===== config.mk =====
export PLATFORM = ihp-sg13g2
export DESIGN_NAME = multdiv_sequencer_flat
export DESIGN_NICKNAME = d
export VERILOG_FILES = /design/src/rtl/multdiv_sequencer_if.sv /design/src/rtl/multdiv_sequencer.sv /design/src/flat_wrapper.sv
export SDC_FILE = /design/constraint.sdc
export NUM_CORES = 1
export LEC_CHECK = 0
export ABC_AREA = 1
export BUFFER_PORTS_ARGS = -buffer_cell sg13g2_buf_2
export CORE_MARGIN = 24
export CORE_UTILIZATION = 52
export DETAILED_ROUTE_END_ITERATION = 10
export GPL_ROUTABILITY_DRIVEN = 0
export PLACE_DENSITY = 0.84
export SLEW_MARGIN = 25
export SYNTH_ARGS = -nofsm -noshare
export SYNTH_HDL_FRONTEND = slang
export SYNTH_SLANG_ARGS = --single-unit
export TNS_END_PERCENT = 50

===== constraint.sdc =====
create_clock -name clock -period 1.1 [get_ports clock]
set_input_delay 0.11 -clock clock [delete_from_list [all_inputs] [get_ports clock]]
set_output_delay 0.11 -clock clock [all_outputs]
set_load 0.005 [all_outputs]

===== src/rtl/multdiv_sequencer_if.sv =====
// multdiv_sequencer_if: bundles the issue, multdiv-unit and writeback signals of the
// multiply/divide sequencer.
//   slave  : sequencer view (consumes issue_* and md_result*, drives ctrl/stall/wb).
//   master : environment view (execute stage + multdiv unit + writeback).
// Ports: none; the DATA_WIDTH parameter sizes the operand and result buses.
interface multdiv_sequencer_if #(
    parameter int unsigned DATA_WIDTH = 32
);
    // Issue side (decode/execute)
    logic                  issue_valid;
    logic                  issue_is_mul;
    logic                  issue_is_div;
    logic [DATA_WIDTH-1:0] issue_a;
    logic [DATA_WIDTH-1:0] issue_b;
    logic [4:0]            issue_rd;
    // Multdiv unit
    logic                  md_result_rdy;
    logic                  md_exception;
    logic [DATA_WIDTH-1:0] md_result;
    logic                  ctrl_mult;
    logic                  ctrl_div;
    logic [DATA_WIDTH-1:0] md_a;
    logic [DATA_WIDTH-1:0] md_b;
    // Pipeline control and writeback
    logic                  stall;
    logic                  busy;
    logic                  wb_valid;
    logic [4:0]            wb_rd;
    logic [DATA_WIDTH-1:0] wb_data;
    logic                  wb_exception;

    modport slave (
        input  issue_valid, issue_is_mul, issue_is_div, issue_a, issue_b, issue_rd,
        input  md_result_rdy, md_exception, md_result,
        output ctrl_mult, ctrl_div, md_a, md_b,
        output stall, busy, wb_valid, wb_rd, wb_data, wb_exception
    );

    modport master (
        output issue_valid, issue_is_mul, issue_is_div, issue_a, issue_b, issue_rd,
        output md_result_rdy, md_exception, md_result,
        input  ctrl_mult, ctrl_div, md_a, md_b,
        input  stall, busy, wb_valid, wb_rd, wb_data, wb_exception
    );
endinterface


===== src/rtl/multdiv_sequencer.sv =====
// multdiv_sequencer: drives the multi-cycle multiplier/divider for R-type MUL/DIV ops.
// Latches operands and destination, pulses the unit's start control for one cycle,
// stalls the pipeline until the result is ready, then presents a single writeback beat.
// Exceptions from the unit are redirected to the rstatus register with an op-specific code.
// Ports:
//   clock : rising-edge clock
//   reset : synchronous, active-high
//   bus   : multdiv_sequencer_if.slave (issue inputs, multdiv handshake, stall/busy, writeback)
// Optional feature: define MULTDIV_TIMEOUT_EN to force an exception writeback when the
// unit has not answered after TIMEOUT_CYCLES cycles of waiting.
module multdiv_sequencer #(
    parameter int unsigned DATA_WIDTH     = 32,
`ifdef MULTDIV_TIMEOUT_EN
    parameter int unsigned CNT_WIDTH      = 7,
    parameter int unsigned TIMEOUT_CYCLES = 64,
`endif
    parameter int unsigned RSTATUS_REG    = 30,
    parameter int unsigned MUL_EXC_CODE   = 4,
    parameter int unsigned DIV_EXC_CODE   = 5
) (
    input logic                 clock,
    input logic                 reset,
    multdiv_sequencer_if.slave  bus
);

    typedef enum logic [1:0] {
        StIdle,
        StStart,
        StWait,
        StDone
    } state_e;

    state_e                state_q, state_d;
    logic                  op_mul_q, op_mul_d;  // 1: multiply, 0: divide
    logic [DATA_WIDTH-1:0] a_q, a_d;
    logic [DATA_WIDTH-1:0] b_q, b_d;
    logic [4:0]            rd_q, rd_d;
    logic [DATA_WIDTH-1:0] res_q, res_d;
    logic                  exc_q, exc_d;
`ifdef MULTDIV_TIMEOUT_EN
    logic [CNT_WIDTH-1:0]  cnt_q, cnt_d;
`endif

    logic accept;

    // Exactly one op flag must be set; ambiguous or empty decodes are left alone.
    assign accept = (state_q == StIdle) & bus.issue_valid & (bus.issue_is_mul ^ bus.issue_is_div);

    always_comb begin
        state_d  = state_q;
        op_mul_d = op_mul_q;
        a_d      = a_q;
        b_d      = b_q;
        rd_d     = rd_q;
        res_d    = res_q;
        exc_d    = exc_q;
`ifdef MULTDIV_TIMEOUT_EN
        cnt_d    = cnt_q;
`endif
        unique case (state_q)
            StIdle: begin
                if (accept) begin
                    op_mul_d = bus.issue_is_mul;
                    a_d      = bus.issue_a;
                    b_d      = bus.issue_b;
                    rd_d     = bus.issue_rd;
                    state_d  = StStart;
                end
            end
            StStart: begin
`ifdef MULTDIV_TIMEOUT_EN
                cnt_d   = '0;
`endif
                state_d = StWait;
            end
            StWait: begin
`ifdef MULTDIV_TIMEOUT_EN
                if (cnt_q != '1) begin
                    cnt_d = cnt_q + 1'b1;
                end
`endif
                // A ready result takes priority over a coincident timeout.
                if (bus.md_result_rdy) begin
                    res_d   = bus.md_result;
                    exc_d   = bus.md_exception;
                    state_d = StDone;
                end
`ifdef MULTDIV_TIMEOUT_EN
                else if (cnt_q == CNT_WIDTH'(TIMEOUT_CYCLES)) begin
                    exc_d   = 1'b1;
                    state_d = StDone;
                end
`endif
            end
            StDone: begin
                state_d = StIdle;
            end
            default: begin
                state_d = StIdle;
            end
        endcase
    end

    always_ff @(posedge clock) begin
        if (reset) begin
            state_q  <= StIdle;
            op_mul_q <= 1'b0;
            a_q      <= '0;
            b_q      <= '0;
            rd_q     <= '0;
            res_q    <= '0;
            exc_q    <= 1'b0;
`ifdef MULTDIV_TIMEOUT_EN
            cnt_q    <= '0;
`endif
        end else begin
            state_q  <= state_d;
            op_mul_q <= op_mul_d;
            a_q      <= a_d;
            b_q      <= b_d;
            rd_q     <= rd_d;
            res_q    <= res_d;
            exc_q    <= exc_d;
`ifdef MULTDIV_TIMEOUT_EN
            cnt_q    <= cnt_d;
`endif
        end
    end

    assign bus.ctrl_mult = (state_q == StStart) & op_mul_q;
    assign bus.ctrl_div  = (state_q == StStart) & ~op_mul_q;
    assign bus.md_a      = a_q;
    assign bus.md_b      = b_q;

    // Stall starts combinationally in the accept cycle; DONE releases the pipeline.
    assign bus.stall     = accept | (state_q == StStart) | (state_q == StWait);
    assign bus.busy      = (state_q != StIdle);

    assign bus.wb_valid     = (state_q == StDone);
    assign bus.wb_exception = exc_q;
    assign bus.wb_rd        = exc_q ? 5'(RSTATUS_REG) : rd_q;
    assign bus.wb_data      = !exc_q  ? res_q :
                              op_mul_q ? DATA_WIDTH'(MUL_EXC_CODE) : DATA_WIDTH'(DIV_EXC_CODE);

endmodule

===== src/flat_wrapper.sv =====
// flat-port wrapper written by rule: the top's interface ports become plain ports
module multdiv_sequencer_flat 
#(
    parameter int unsigned DATA_WIDTH     = 32,

    parameter int unsigned RSTATUS_REG    = 30,
    parameter int unsigned MUL_EXC_CODE   = 4,
    parameter int unsigned DIV_EXC_CODE   = 5
)
  (clock, reset, bus_issue_valid, bus_issue_is_mul, bus_issue_is_div, bus_issue_a, bus_issue_b, bus_issue_rd, bus_md_result_rdy, bus_md_exception, bus_md_result, bus_ctrl_mult, bus_ctrl_div, bus_md_a, bus_md_b, bus_stall, bus_busy, bus_wb_valid, bus_wb_rd, bus_wb_data, bus_wb_exception);
  multdiv_sequencer_if #(.DATA_WIDTH(DATA_WIDTH)) bus_i ();
  input logic clock;
  input logic reset;
  input wire logic [$bits(bus_i.issue_valid)-1:0] bus_issue_valid;
  input wire logic [$bits(bus_i.issue_is_mul)-1:0] bus_issue_is_mul;
  input wire logic [$bits(bus_i.issue_is_div)-1:0] bus_issue_is_div;
  input wire logic [$bits(bus_i.issue_a)-1:0] bus_issue_a;
  input wire logic [$bits(bus_i.issue_b)-1:0] bus_issue_b;
  input wire logic [$bits(bus_i.issue_rd)-1:0] bus_issue_rd;
  input wire logic [$bits(bus_i.md_result_rdy)-1:0] bus_md_result_rdy;
  input wire logic [$bits(bus_i.md_exception)-1:0] bus_md_exception;
  input wire logic [$bits(bus_i.md_result)-1:0] bus_md_result;
  output wire logic [$bits(bus_i.ctrl_mult)-1:0] bus_ctrl_mult;
  output wire logic [$bits(bus_i.ctrl_div)-1:0] bus_ctrl_div;
  output wire logic [$bits(bus_i.md_a)-1:0] bus_md_a;
  output wire logic [$bits(bus_i.md_b)-1:0] bus_md_b;
  output wire logic [$bits(bus_i.stall)-1:0] bus_stall;
  output wire logic [$bits(bus_i.busy)-1:0] bus_busy;
  output wire logic [$bits(bus_i.wb_valid)-1:0] bus_wb_valid;
  output wire logic [$bits(bus_i.wb_rd)-1:0] bus_wb_rd;
  output wire logic [$bits(bus_i.wb_data)-1:0] bus_wb_data;
  output wire logic [$bits(bus_i.wb_exception)-1:0] bus_wb_exception;
  assign bus_i.issue_valid = bus_issue_valid;
  assign bus_i.issue_is_mul = bus_issue_is_mul;
  assign bus_i.issue_is_div = bus_issue_is_div;
  assign bus_i.issue_a = bus_issue_a;
  assign bus_i.issue_b = bus_issue_b;
  assign bus_i.issue_rd = bus_issue_rd;
  assign bus_i.md_result_rdy = bus_md_result_rdy;
  assign bus_i.md_exception = bus_md_exception;
  assign bus_i.md_result = bus_md_result;
  assign bus_ctrl_mult = bus_i.ctrl_mult;
  assign bus_ctrl_div = bus_i.ctrl_div;
  assign bus_md_a = bus_i.md_a;
  assign bus_md_b = bus_i.md_b;
  assign bus_stall = bus_i.stall;
  assign bus_busy = bus_i.busy;
  assign bus_wb_valid = bus_i.wb_valid;
  assign bus_wb_rd = bus_i.wb_rd;
  assign bus_wb_data = bus_i.wb_data;
  assign bus_wb_exception = bus_i.wb_exception;
  multdiv_sequencer #(.DATA_WIDTH(DATA_WIDTH), .RSTATUS_REG(RSTATUS_REG), .MUL_EXC_CODE(MUL_EXC_CODE), .DIV_EXC_CODE(DIV_EXC_CODE)) u_core (.clock(clock), .reset(reset), .bus(bus_i));
endmodule

==> results of run 1 <==
## layout make-up
| type | instances | area share, % |
|---|---|---|
| sequential | 105 | 33.5 |
| multi-input combinational | 396 | 27.4 |
| timing repair buffer | 358 | 24.8 |
| tie | 105 | 4.96 |
| clock buffer | 17 | 4.87 |
| inverter | 118 | 4.27 |
| clock inverter | 7 | 0.248 |
## cells by family (layout without fill, tap and decap cells)
group	after synthesis	after routing	share of synthesized area (%)
AO/OA/AOI/OAI	71	71	6.03
buffers and inverters	172	500	13.2
AND/OR/NAND/NOR	325	325	32.9
flip-flops	105	105	47.7
other	1	105	0.0674
## worst paths after layout
path	depth (start not counted)	end	slack, ns
max	8	u_core.res_q[12]	0.03
min	5	u_core.bus.md_a[15]	0.09
max reg2reg	8	u_core.res_q[12]	0.03
min reg2reg	2	u_core.res_q[15]	0.34
## power groups by stage
stage	combinational, mW	clock, mW	sequential [mW]
2_1_floorplan	1.33	0	5.79
3_3_place_gp	1.98	0	5.80
3_5_place_dp	2.02	0	5.81
4_1_cts	2.15	3.38	5.77
5_1_grt	2.48	3.54	5.80
6_report	2.30	3.38	5.77
## worst reg2reg max path: stages (launching register included)
cell and delay (ns):
dfrbpq_2 0.19, buf_1 0.08, inv_2 0.04, nor3_2 0.12
buf_2 0.13, buf_8 0.09, buf_2 0.12, o21ai_1 0.08
a21oi_1 0.08
## state kept, by name (all words and copies together) (netlist names)
signal                   flops
u_core.bus.md_b             32
u_core.state_q               2
u_core.op_mul_q              1
u_core.bus.wb_exception      1
u_core.rd_q                  5
u_core.bus.md_a             32
u_core.res_q                32
## metal layers
metal | GRT usage, % | vias up
Metal5 | 0 | -
Metal4 | 0.305 | 0
Metal3 | 15.5 | 192
Metal2 | 26.5 | 2581
Metal1 | - | 2945
## cell usage in the layout (no fill, tap or decap), drive strengths merged
cell	count
nand4	70
nand2b	65
dlygate4sd3	34
tiehi	105
nand3	1
dfrbpq	105
inv	125
nand2	81
a21oi	37
nor2	4
nor3	5
nor2b	99
buf	341
o21ai	34
## timing repair
action / in CTS / in global routing
endpoints found under the hold margin: 35 / 0
endpoints found under the setup margin: 3 / 72
pin swaps: 1 / 5
resized for setup: 11 / 24
setup buffers: 3 / 5
hold buffers: 34 / 0
==> results by group, run 1 <==
Clocking
  – Worst skew pair latency: 0.29 ns
  – Sink Count: 105
  – Worst-path clk slew: 0.03 ns
  – CTS tree: done
  – Longest Clk Path Bufs: 2
  – H-tree depth: 4
  – Root Buffer: buf_8
  – Cts bufs inserted: 17

Pwr
  – Internal power: 9.16 mW
  – Combinational Power Share: 20.1%
  – Tot Pwr: 11.5 mW
  – PD cells: 745 nW/µm²
  – Worst VDD drop: 0.0146 V
  – Clk pwr share: 29.5%
  – Leakage Power: 437 nW
  – P_sw: 2.30 mW
  – Flop pwr share: 50.4%
  – Switching Share: 20.1%

Placed design
  – Place WS: 0.0439 ns
  – Post-Place Cells: 1,040
  – IO buf count: 214
  – Placed Area: 13,800 µm²
  – Post-DP HPWL: 20.8 mm

Logic synthesis
  – Mapped cell area: 10,800 µm²
  – Top cells by count, synth: inv_1 (117), dfrbpq_1 (105), nand2_1 (76)
  – Seq/Total Area, Yosys: 47.7%
  – Most frequent cell after synthesis: inv_1
  – Seq cells post-synth: 105
  – Yosys Warn Count: 1
  – Synthesized area per cell: 16.0 µm²
  – Synthesized instance count: 674
  – Synth area leader: dfrbpq_1
  – Synth unique cells: 23
  – Main area contributors after synthesis: dfrbpq_1 (48%), nand2b_2 (8.6%), nor2b_2 (8.1%)
  – Area share of the largest cell type after synthesis: 47.7%
  – Prevailing post-synth register cell: dfrbpq_1

Setup path
  – Crit-path cells: buf_1 -> inv_2 -> nor3_2 -> buf_2 -> buf_8 -> buf_2 -> o21ai_1 -> a21oi_1
  – Crit path largest cell delay: 0.19 ns
  – Crit-path leading delay family: buffers and inverters
  – Crit. End Element: flop
  – WP data arrival: 1.24 ns
  – Critical-path top delay cell: dfrbpq_2
  – CP Class: flop to flop
  – Buffers plus inverters on the worst setup path: 5
  – Cell mode on critical path: buf_2
  – Worst-path fanout max: 8
  – Worst setup path start: u_core.state_q[1]
  – Reg2Reg Launch Point: u_core.state_q[1]
  – Crit start category: flop
  – Crit path required time: 1.26 ns

Worst hold path
  – HP Class: input pin to flop
  – HP Start: bus_issue_a[15]

Detailed routing
  – Uppermost layer routed: Metal4
  – WL Metal3: 12.3 mm
  – Remaining DRCs: 0
  – Drt pass-1 iters: 5
  – Wl on Metal2: 15.8 mm
  – Metal4 WL: 923 µm
  – Initial DRC Count: 410
  – DR vias/cell: 5.17
  – Final wirelength: 29.1 mm
  – WL per Instance: 26.3 µm
  – Antenna-violating nets left: 0
  – Total vias in the final route: 5,718

Die
  – Height of the die: 192 µm
  – Die Wd: 192 µm
  – Initial Util: 53.7%
  – # IOs: 215
  – Die Area: 36,800 µm²
  – Core outline area: 20,100 µm²
  – Cell Rows: 37
  – Num tapcells: 0

Final layout
  – Ant diodes: 0
  – Finished Core Util: 76.6%
  – FF+latch area: 5150 µm²
  – Post-route cell area: 15,400 µm²
  – Area grow syn2layout: 42.7%
  – Multi-input gate area: 4210 µm²
  – Proportion of layout cells with a drive suffix above 1: 39.4%
  – Final nets: 1,209
  – Finished Layout Cells: 1,106
  – Fillers: 815

STA
  – Tcrit/Tclk final: 97.7%
  – RSZ-0062 raised after global routing: yes
  – Slew Limit Fails: 0
  – Max Freq: 931 MHz
  – Setup ws final: 0.0254 ns
  – Actual slew at the worst max-slew pin: 0.212 ns
  – Period minus WS final: 1.07 ns
  – Final setup TNS: 0 ns
  – Max transition margin: 91.6%
  – Clk_skew: 0.00172 ns
  – Worst hold slack: 0.0888 ns
  – Endpoints failing setup: 0
  – Max-fanout violation count: 1
  – Count of final hold-check violations: 0

Run
  – Max-cap violations: 0

Outcome
  – Status: complete, but fails checks
  – Failing checks: max-fanout violations

Global routing
  – Gr usage total: 10.3%
  – Largest net degree at the start of global routing: 17
  – GR Overflow Total: 0
  – Antenna violations before repair: 0
  – Global-route wire length before repair: 42.2 mm
  – Vias in the first global route: 5,753
Note: power is estimated with default switching activity, not from simulation.
==> run 2: changes to the inputs <==
--- a/config.mk
+++ b/config.mk
@@ -7,10 +7,12 @@
 export LEC_CHECK = 0
 export ABC_AREA = 1
 export BUFFER_PORTS_ARGS = -buffer_cell sg13g2_buf_2
+export CORE_ASPECT_RATIO = 1.5
 export CORE_MARGIN = 24
 export CORE_UTILIZATION = 52
 export DETAILED_ROUTE_END_ITERATION = 10
 export GPL_ROUTABILITY_DRIVEN = 0
+export GPL_TIMING_DRIVEN = 0
 export PLACE_DENSITY = 0.84
 export SLEW_MARGIN = 25
 export SYNTH_ARGS = -nofsm -noshare
==> run 2 against run 1 <==
Net effect: the flow still finishes with violations (max-fanout violations); utilization rose by 2.3 points; maximum frequency fell by 1.0%; first-iteration DRC count fell by 18%; power rose by 0.33%; clock-buffer cell count did not move; worst hold slack got worse by 0.051 ns; global-route usage rose by 0.19 points; via count rose by 0.98%; largest power group unchanged; die area rose by 0.77%; sequential cell count did not move; clock power fell by 2%; sequential share of layout area fell by 0.73 points.
==> results by group, run 2 (synthesized netlist as in run 1, its figures left out) <==
Clocking
  – Root Buffer: buf_8
  – Sink Count: 105 (unchanged)
  – CTS tree: done
  – Longest Clk Path Bufs: 2 (unchanged)
  – H-tree depth: 4 (unchanged)
  – Worst-path clk slew: 0.03 ns (about the same)
  – Cts bufs inserted: 17 (unchanged)
  – Worst skew pair latency: 0.30 ns (about the same)

Outcome
  – Failing checks: max-fanout violations
  – Status: complete, but fails checks

STA
  – Actual slew at the worst max-slew pin: 0.252 ns (+0.0405 ns)
  – Count of final hold-check violations: 0 (unchanged)
  – Max Freq: 921 MHz (-1.0%)
  – Period minus WS final: 1.09 ns (+0.0112 ns)
  – Max-fanout violation count: 1 (unchanged)
  – RSZ-0062 raised after global routing: yes
  – Max transition margin: 89.9% (-1.6 points)
  – Slew Limit Fails: 0 (unchanged)
  – Endpoints failing setup: 0 (unchanged)
  – Clk_skew: 0.00331 ns (+0.00159 ns)
  – Worst hold slack: 0.0374 ns (-0.0515 ns)
  – Tcrit/Tclk final: 98.7% (+1.0 points)

Final layout
  – Commonest non-fill, non-tap cell in the layout: buf_2
  – Finished Layout Cells: 1,110 (+0.36%)
  – FF+latch area: 5150 µm² (unchanged)
  – Final nets: 1,213 (+0.33%)
  – Fillers: 798 (-2.1%)
  – Proportion of layout cells with a drive suffix above 1: 40.2% (+0.76 points)
  – Multi-input gate area: 4230 µm² (+0.52%)
  – Area grow syn2layout: 45.8%
  – Post-route cell area: 15,700 µm² (+2.2%)
  – Ant diodes: 0 (unchanged)
  – Most frequent cells in the layout: buf_2 (247), inv_1 (124), tiehi (105), dfrbpq_1 (103), nor2b_2 (77)
  – Finished Core Util: 78.9% (+2.3 points)

Global routing
  – Gr usage total: 10.4% (+0.19 points)
  – Antenna violations before repair: 0 (unchanged)
  – GR Overflow Total: 0 (unchanged)
  – Largest net degree at the start of global routing: 17 (unchanged)
  – Global-route wire length before repair: 42.6 mm (+1.1%)
  – Vias in the first global route: 5,796 (+0.75%)

Pwr
  – Tot Pwr: 11.5 mW (+0.33%)
  – Worst VDD drop: 0.0183 V (+25%)
  – PD cells: 732 nW/µm² (-1.9%)
  – Leakage Power: 412 nW (-5.7%)

Detailed routing
  – Remaining DRCs: 0 (unchanged)
  – Antenna-violating nets left: 0 (unchanged)
  – DR vias/cell: 5.20 (+0.62%)
  – Initial DRC Count: 337 (-18%)
  – Drt pass-1 iters: 4 (-1)
  – Total vias in the final route: 5,774 (+0.98%)
  – WL per Instance: 26.3 µm (about the same)
  – Wl on Metal2: 15.5 mm (-2.4%)
  – Final wirelength: 29.2 mm (+0.37%)
  – Metal4 WL: 1.69 mm (+83%)
  – WL Metal3: 12.0 mm (-2.3%)

Placed design
  – Post-Place Cells: 1,042 (+0.19%)
  – IO buf count: 214 (unchanged)
  – Placed Area: 13,800 µm² (+0.26%)
  – Post-DP HPWL: 22.3 mm (+7.0%)

Setup path
  – Crit path largest cell delay: 0.20 ns (about the same)
  – Reg2reg end: u_core.bus.md_b[5]
  – WP data arrival: 1.26 ns (+0.02 ns)
  – Cell mode on critical path: buf_16
  – R2r setup slk: 0.01 ns (about the same)
  – CP Class: flop to flop
  – Crit-path cells: nor2_2 -> buf_16 -> nand3_1 -> buf_8 -> buf_16 -> buf_16 -> nand2b_2 -> nor2b_2
  – Critical-path top delay cell: dfrbpq_2
  – Crit start category: flop
  – Crit path required time: 1.28 ns (+0.02 ns)
  – Crit. End Element: flop
  – Worst-path fanout max: 8 (unchanged)
  – Reg2Reg Launch Point: u_core.state_q[1]
  – Worst R2R Path Depth: 8 (unchanged)

Die
  – # IOs: 215 (unchanged)
  – Die Wd: 166 µm (-14%)
  – Cell Rows: 45 (+22%)
  – Core outline area: 19,900 µm² (-0.75%)
  – Die Area: 37,100 µm² (+0.77%)
  – Num tapcells: 0 (unchanged)
  – Initial Util: 54.1% (+0.41 points)
  – Height of the die: 224 µm (+17%)

Worst hold path
  – Hold Path Sink: u_core.state_q[0]
  – HP Class: input pin to flop
  – HP Start: bus_md_result_rdy
  – Hold path depth: 3 (-2)

Run
  – Max-cap violations: 0 (unchanged)
==> run 2: how the worst max path moves through the flow <==
stage / start / endpoint / slack [ns] / cells after the start
final: u_core.state_q[1] / u_core.bus.md_b[5] / 0.01 / 8
after CTS: u_core.bus.wb_exception / bus_wb_data[7] / 0.00007 / 5
after global routing: u_core.state_q[1] / u_core.bus.md_b[16] / -0.04 / 8
after floorplan: u_core.state_q[1] / u_core.bus.md_a[0] / 0.18 / 7
after global placement: u_core.state_q[1] / u_core.bus.md_b[17] / 0.09 / 7
after detailed placement: u_core.state_q[1] / u_core.bus.md_a[4] / -0.39 / 9
==> run 2: where the power goes <==
part	switching, mW	total [mW]	internal (mW)
registers	0.109	5.76	5.65
logic	1.01	2.42	1.42
clock network	1.12	3.31	2.20
total	2.23	11.5	9.26
==> run 2: metrics by stage <==
step	worst slack (ns)	setup TNS, ns
after floorplan	0.179	0
after global placement	0.0921	0
after detailed placement	-0.395	-28.04
after CTS	0.0000685	0
after global routing	-0.0410	-1.40
final	0.0141	0
==> run 2: repair_timing <==
item | 4_1_cts | 5_1_grt
setup endpoints to repair | 128 | 109
resized for setup | 44 | 30
endpoints found under the hold margin | 35 | 0
pin swaps | 2 | 2
hold buffers | 34 | 0
setup buffers | 6 | 5
==> run 2: critical path: cells and delay by family (launching register included) <==
kind / cells / cell delay, ns
buf+inv: 4 / 0.43
flops: 1 / 0.20
simple gates: 4 / 0.34
==> run 2: layer usage <==
metal | GRT usage (%) | part of all wire (%) | vias to the layer above
Metal4 | 0.556 | 5.8 | 0
Metal1 | - | - | 2958
Metal5 | 0 | 0 | -
Metal3 | 14.9 | 41 | 234
Metal2 | 27.5 | 53 | 2582
==> run 2: area by class of cell <==
| class | count | area share (%) |
|---|---|---|
| Sequential cell | 105 | 32.8 |
| Multi-Input combinational cell | 396 | 26.9 |
| Timing Repair Buffer | 309 | 21.3 |
| Buffer | 53 | 5.03 |
| Tie cell | 105 | 4.85 |
| Clock buffer | 17 | 4.77 |
| Inverter | 118 | 4.10 |
| Clock inverter | 7 | 0.242 |
==> run 3: changes to the inputs <==
--- a/config.mk
+++ b/config.mk
@@ -14,6 +14,7 @@
 export GPL_ROUTABILITY_DRIVEN = 0
 export GPL_TIMING_DRIVEN = 0
 export PLACE_DENSITY = 0.84
+export REMOVE_ABC_BUFFERS = 1
 export SLEW_MARGIN = 25
 export SYNTH_ARGS = -nofsm -noshare
 export SYNTH_HDL_FRONTEND = slang
==> run 3 against run 2 <==
Net effect: the run ends with max-fanout violations, negative setup slack unresolved; utilization fell by 0.53 points; clock skew fell by 0.0013 ns; combinational power rose by 5%; global-route usage rose by 0.75 points; cell count fell by 0.45%; via count rose by 5.9%; largest power group unchanged; power rose by 1.7%; worst hold slack got worse by 0.0068 ns; sequential power barely moved; routed wire length rose by 12%; critical path depth rose by 2; sequential share of layout area rose by 0.23 points.
==> results by group, run 3 (synthesized netlist as in run 1, its figures left out) <==
Setup path
  – WP data arrival: 1.38 ns (+0.12 ns)
  – Crit start category: flop
  – Reg2Reg Launch Point: u_core.state_q[1]
  – Worst setup path start: u_core.state_q[1]
  – Crit. End Element: flop
  – R2r setup slk: -0.11 ns (-0.13 ns)
  – Crit path required time: 1.27 ns (about the same)
  – Worst-path fanout max: 8 (unchanged)
  – CP Class: flop to flop

Final layout
  – Finished Layout Cells: 1,105 (-0.45%)
  – Ant diodes: 0 (unchanged)
  – Area grow syn2layout: 44.8%
  – Proportion of layout cells with a drive suffix above 1: 39.6% (-0.54 points)
  – Final nets: 1,208 (-0.41%)
  – Commonest non-fill, non-tap cell in the layout: buf_2
  – Most frequent cells in the layout: buf_2 (232), inv_1 (123), tiehi (105), dfrbpq_1 (102), nand2_1 (76)
  – Post-route cell area: 15,600 µm² (-0.67%)

STA
  – Max transition margin: 91.8% (+1.9 points)
  – Final setup TNS: -4.07 ns (-4.07 ns)
  – Worst hold slack: 0.0306 ns (-0.00679 ns)
  – Slew Limit Fails: 0 (unchanged)
  – Actual slew at the worst max-slew pin: 0.205 ns (-0.0466 ns)
  – Period minus WS final: 1.21 ns (+0.129 ns)
  – Setup ws final: -0.115 ns (-0.129 ns)
  – Max Freq: 823 MHz (-11%)
  – Tcrit/Tclk final: 110% (+12 points)
  – Max-fanout violation count: 1 (unchanged)
  – Endpoints failing setup: 77 (+77)
  – Clk_skew: 0.00200 ns (-0.00131 ns)
  – Count of final hold-check violations: 0 (unchanged)
  – RSZ-0062 raised after global routing: yes

Die
  – Initial Util: 54.1% (unchanged)
  – Height of the die: 224 µm (unchanged)
  – Die Area: 37,100 µm² (unchanged)
  – # IOs: 215 (unchanged)
  – Core outline area: 19,900 µm² (unchanged)
  – Cell Rows: 45 (unchanged)
  – Die Wd: 166 µm (unchanged)
  – Num tapcells: 0 (unchanged)

Clocking
  – Worst skew pair latency: 0.29 ns (about the same)
  – CTS tree: done
  – Sink Count: 105 (unchanged)
  – Cts bufs inserted: 17 (unchanged)
  – Worst-path clk slew: 0.03 ns (about the same)
  – H-tree depth: 4 (unchanged)
  – Root Buffer: buf_8
  – Longest Clk Path Bufs: 2 (unchanged)

Outcome
  – Status: complete, but fails checks
  – Failing checks: max-fanout violations, negative setup slack

Detailed routing
  – Antenna-violating nets left: 0 (unchanged)
  – Drt pass-1 iters: 5 (+1)
  – Metal4 WL: 2.64 mm (+56%)
  – Final wirelength: 32.7 mm (+12%)
  – Initial DRC Count: 442 (+31%)
  – Remaining DRCs: 0 (unchanged)
  – Wl on Metal2: 16.5 mm (+7.0%)
  – WL per Instance: 29.6 µm (+13%)
  – Uppermost layer routed: Metal4
  – WL Metal3: 13.5 mm (+12%)
  – DR vias/cell: 5.53 (+6.4%)
  – Total vias in the final route: 6,116 (+5.9%)

Placed design
  – Place WS: -0.851 ns (-0.456 ns)
  – IO buf count: 214 (unchanged)
  – Post-DP HPWL: 21.7 mm (-2.6%)
  – Placed Area: 13,300 µm² (-3.9%)
  – Post-Place Cells: 1,022 (-1.9%)

Pwr
  – Worst VDD drop: 0.0180 V (-1.2%)
  – PD cells: 749 nW/µm² (+2.4%)
  – Leakage Power: 416 nW (+1.1%)

Run
  – Max-cap violations: 0 (unchanged)

Worst hold path
  – HP Class: input pin to flop
  – HP Start: bus_md_result[13]

Global routing
  – Global-route wire length before repair: 46.2 mm (+8.4%)
  – Largest net degree at the start of global routing: 17 (unchanged)
  – Gr usage total: 11.2% (+0.75 points)
  – Antenna violations before repair: 0 (unchanged)
  – GR Overflow Total: 0 (unchanged)
  – Vias in the first global route: 6,012 (+3.7%)
[run 3: what timing repair did]
item,4_1_cts,5_1_grt
hold buffers,33,0
pin swaps,3,5
gates resized for setup,91,39
endpoints found under the hold margin,34,0
setup buffers,26,4
endpoints found under the setup margin,129,109
[run 3: cell type report]
class,count,area [µm²]
Timing Repair Buffer,357,4020
Clock inverter,7,38.1
Inverter,118,657
Fill cell,798,4310
Clock buffer,17,749
Multi-Input combinational cell,396,4230
Sequential cell,105,5150
Tie cell,105,762
[run 3: critical path, stage by stage, from the launching register on]
cell and delay [ns]:
dfrbpq_2 0.19, nor2_2 0.14, buf_8 0.12, buf_16 0.06, nand3_1 0.08, buf_2 0.11
buf_8 0.09, buf_16 0.08, buf_16 0.08, nand2b_2 0.03, nor2b_2 0.11
[run 3: per-layer routing]
| metal | vias up | track usage, % |
|---|---|---|
| Metal4 | 0 | 0.910 |
| Metal5 | - | 0 |
| Metal3 | 362 | 16.3 |
| Metal2 | 2809 | 28.8 |
| Metal1 | 2945 | - |
[run 3: per-stage QoR]
step	util, %	power [mW]
2_1_floorplan	-	7.09
3_3_place_gp	63.7	7.87
3_5_place_dp	66.8	7.71
4_1_cts	77.4	11.5
5_1_grt	78.3	12.0
6_report	78.3	11.7
[run 3: path summary, 6_finish.rpt]
path,endpoint,cells after the start
hold / removal,u_core.res_q[13],3
hold reg to reg,u_core.res_q[4],2
setup reg to reg,u_core.bus.md_b[18],10
setup / recovery,u_core.bus.md_b[18],10
[run 3: where the power goes]
group | internal (mW) | switching (mW)
Sequential | 5.65 | 0.125
Clock | 2.20 | 1.18
Combinational | 1.46 | 1.09
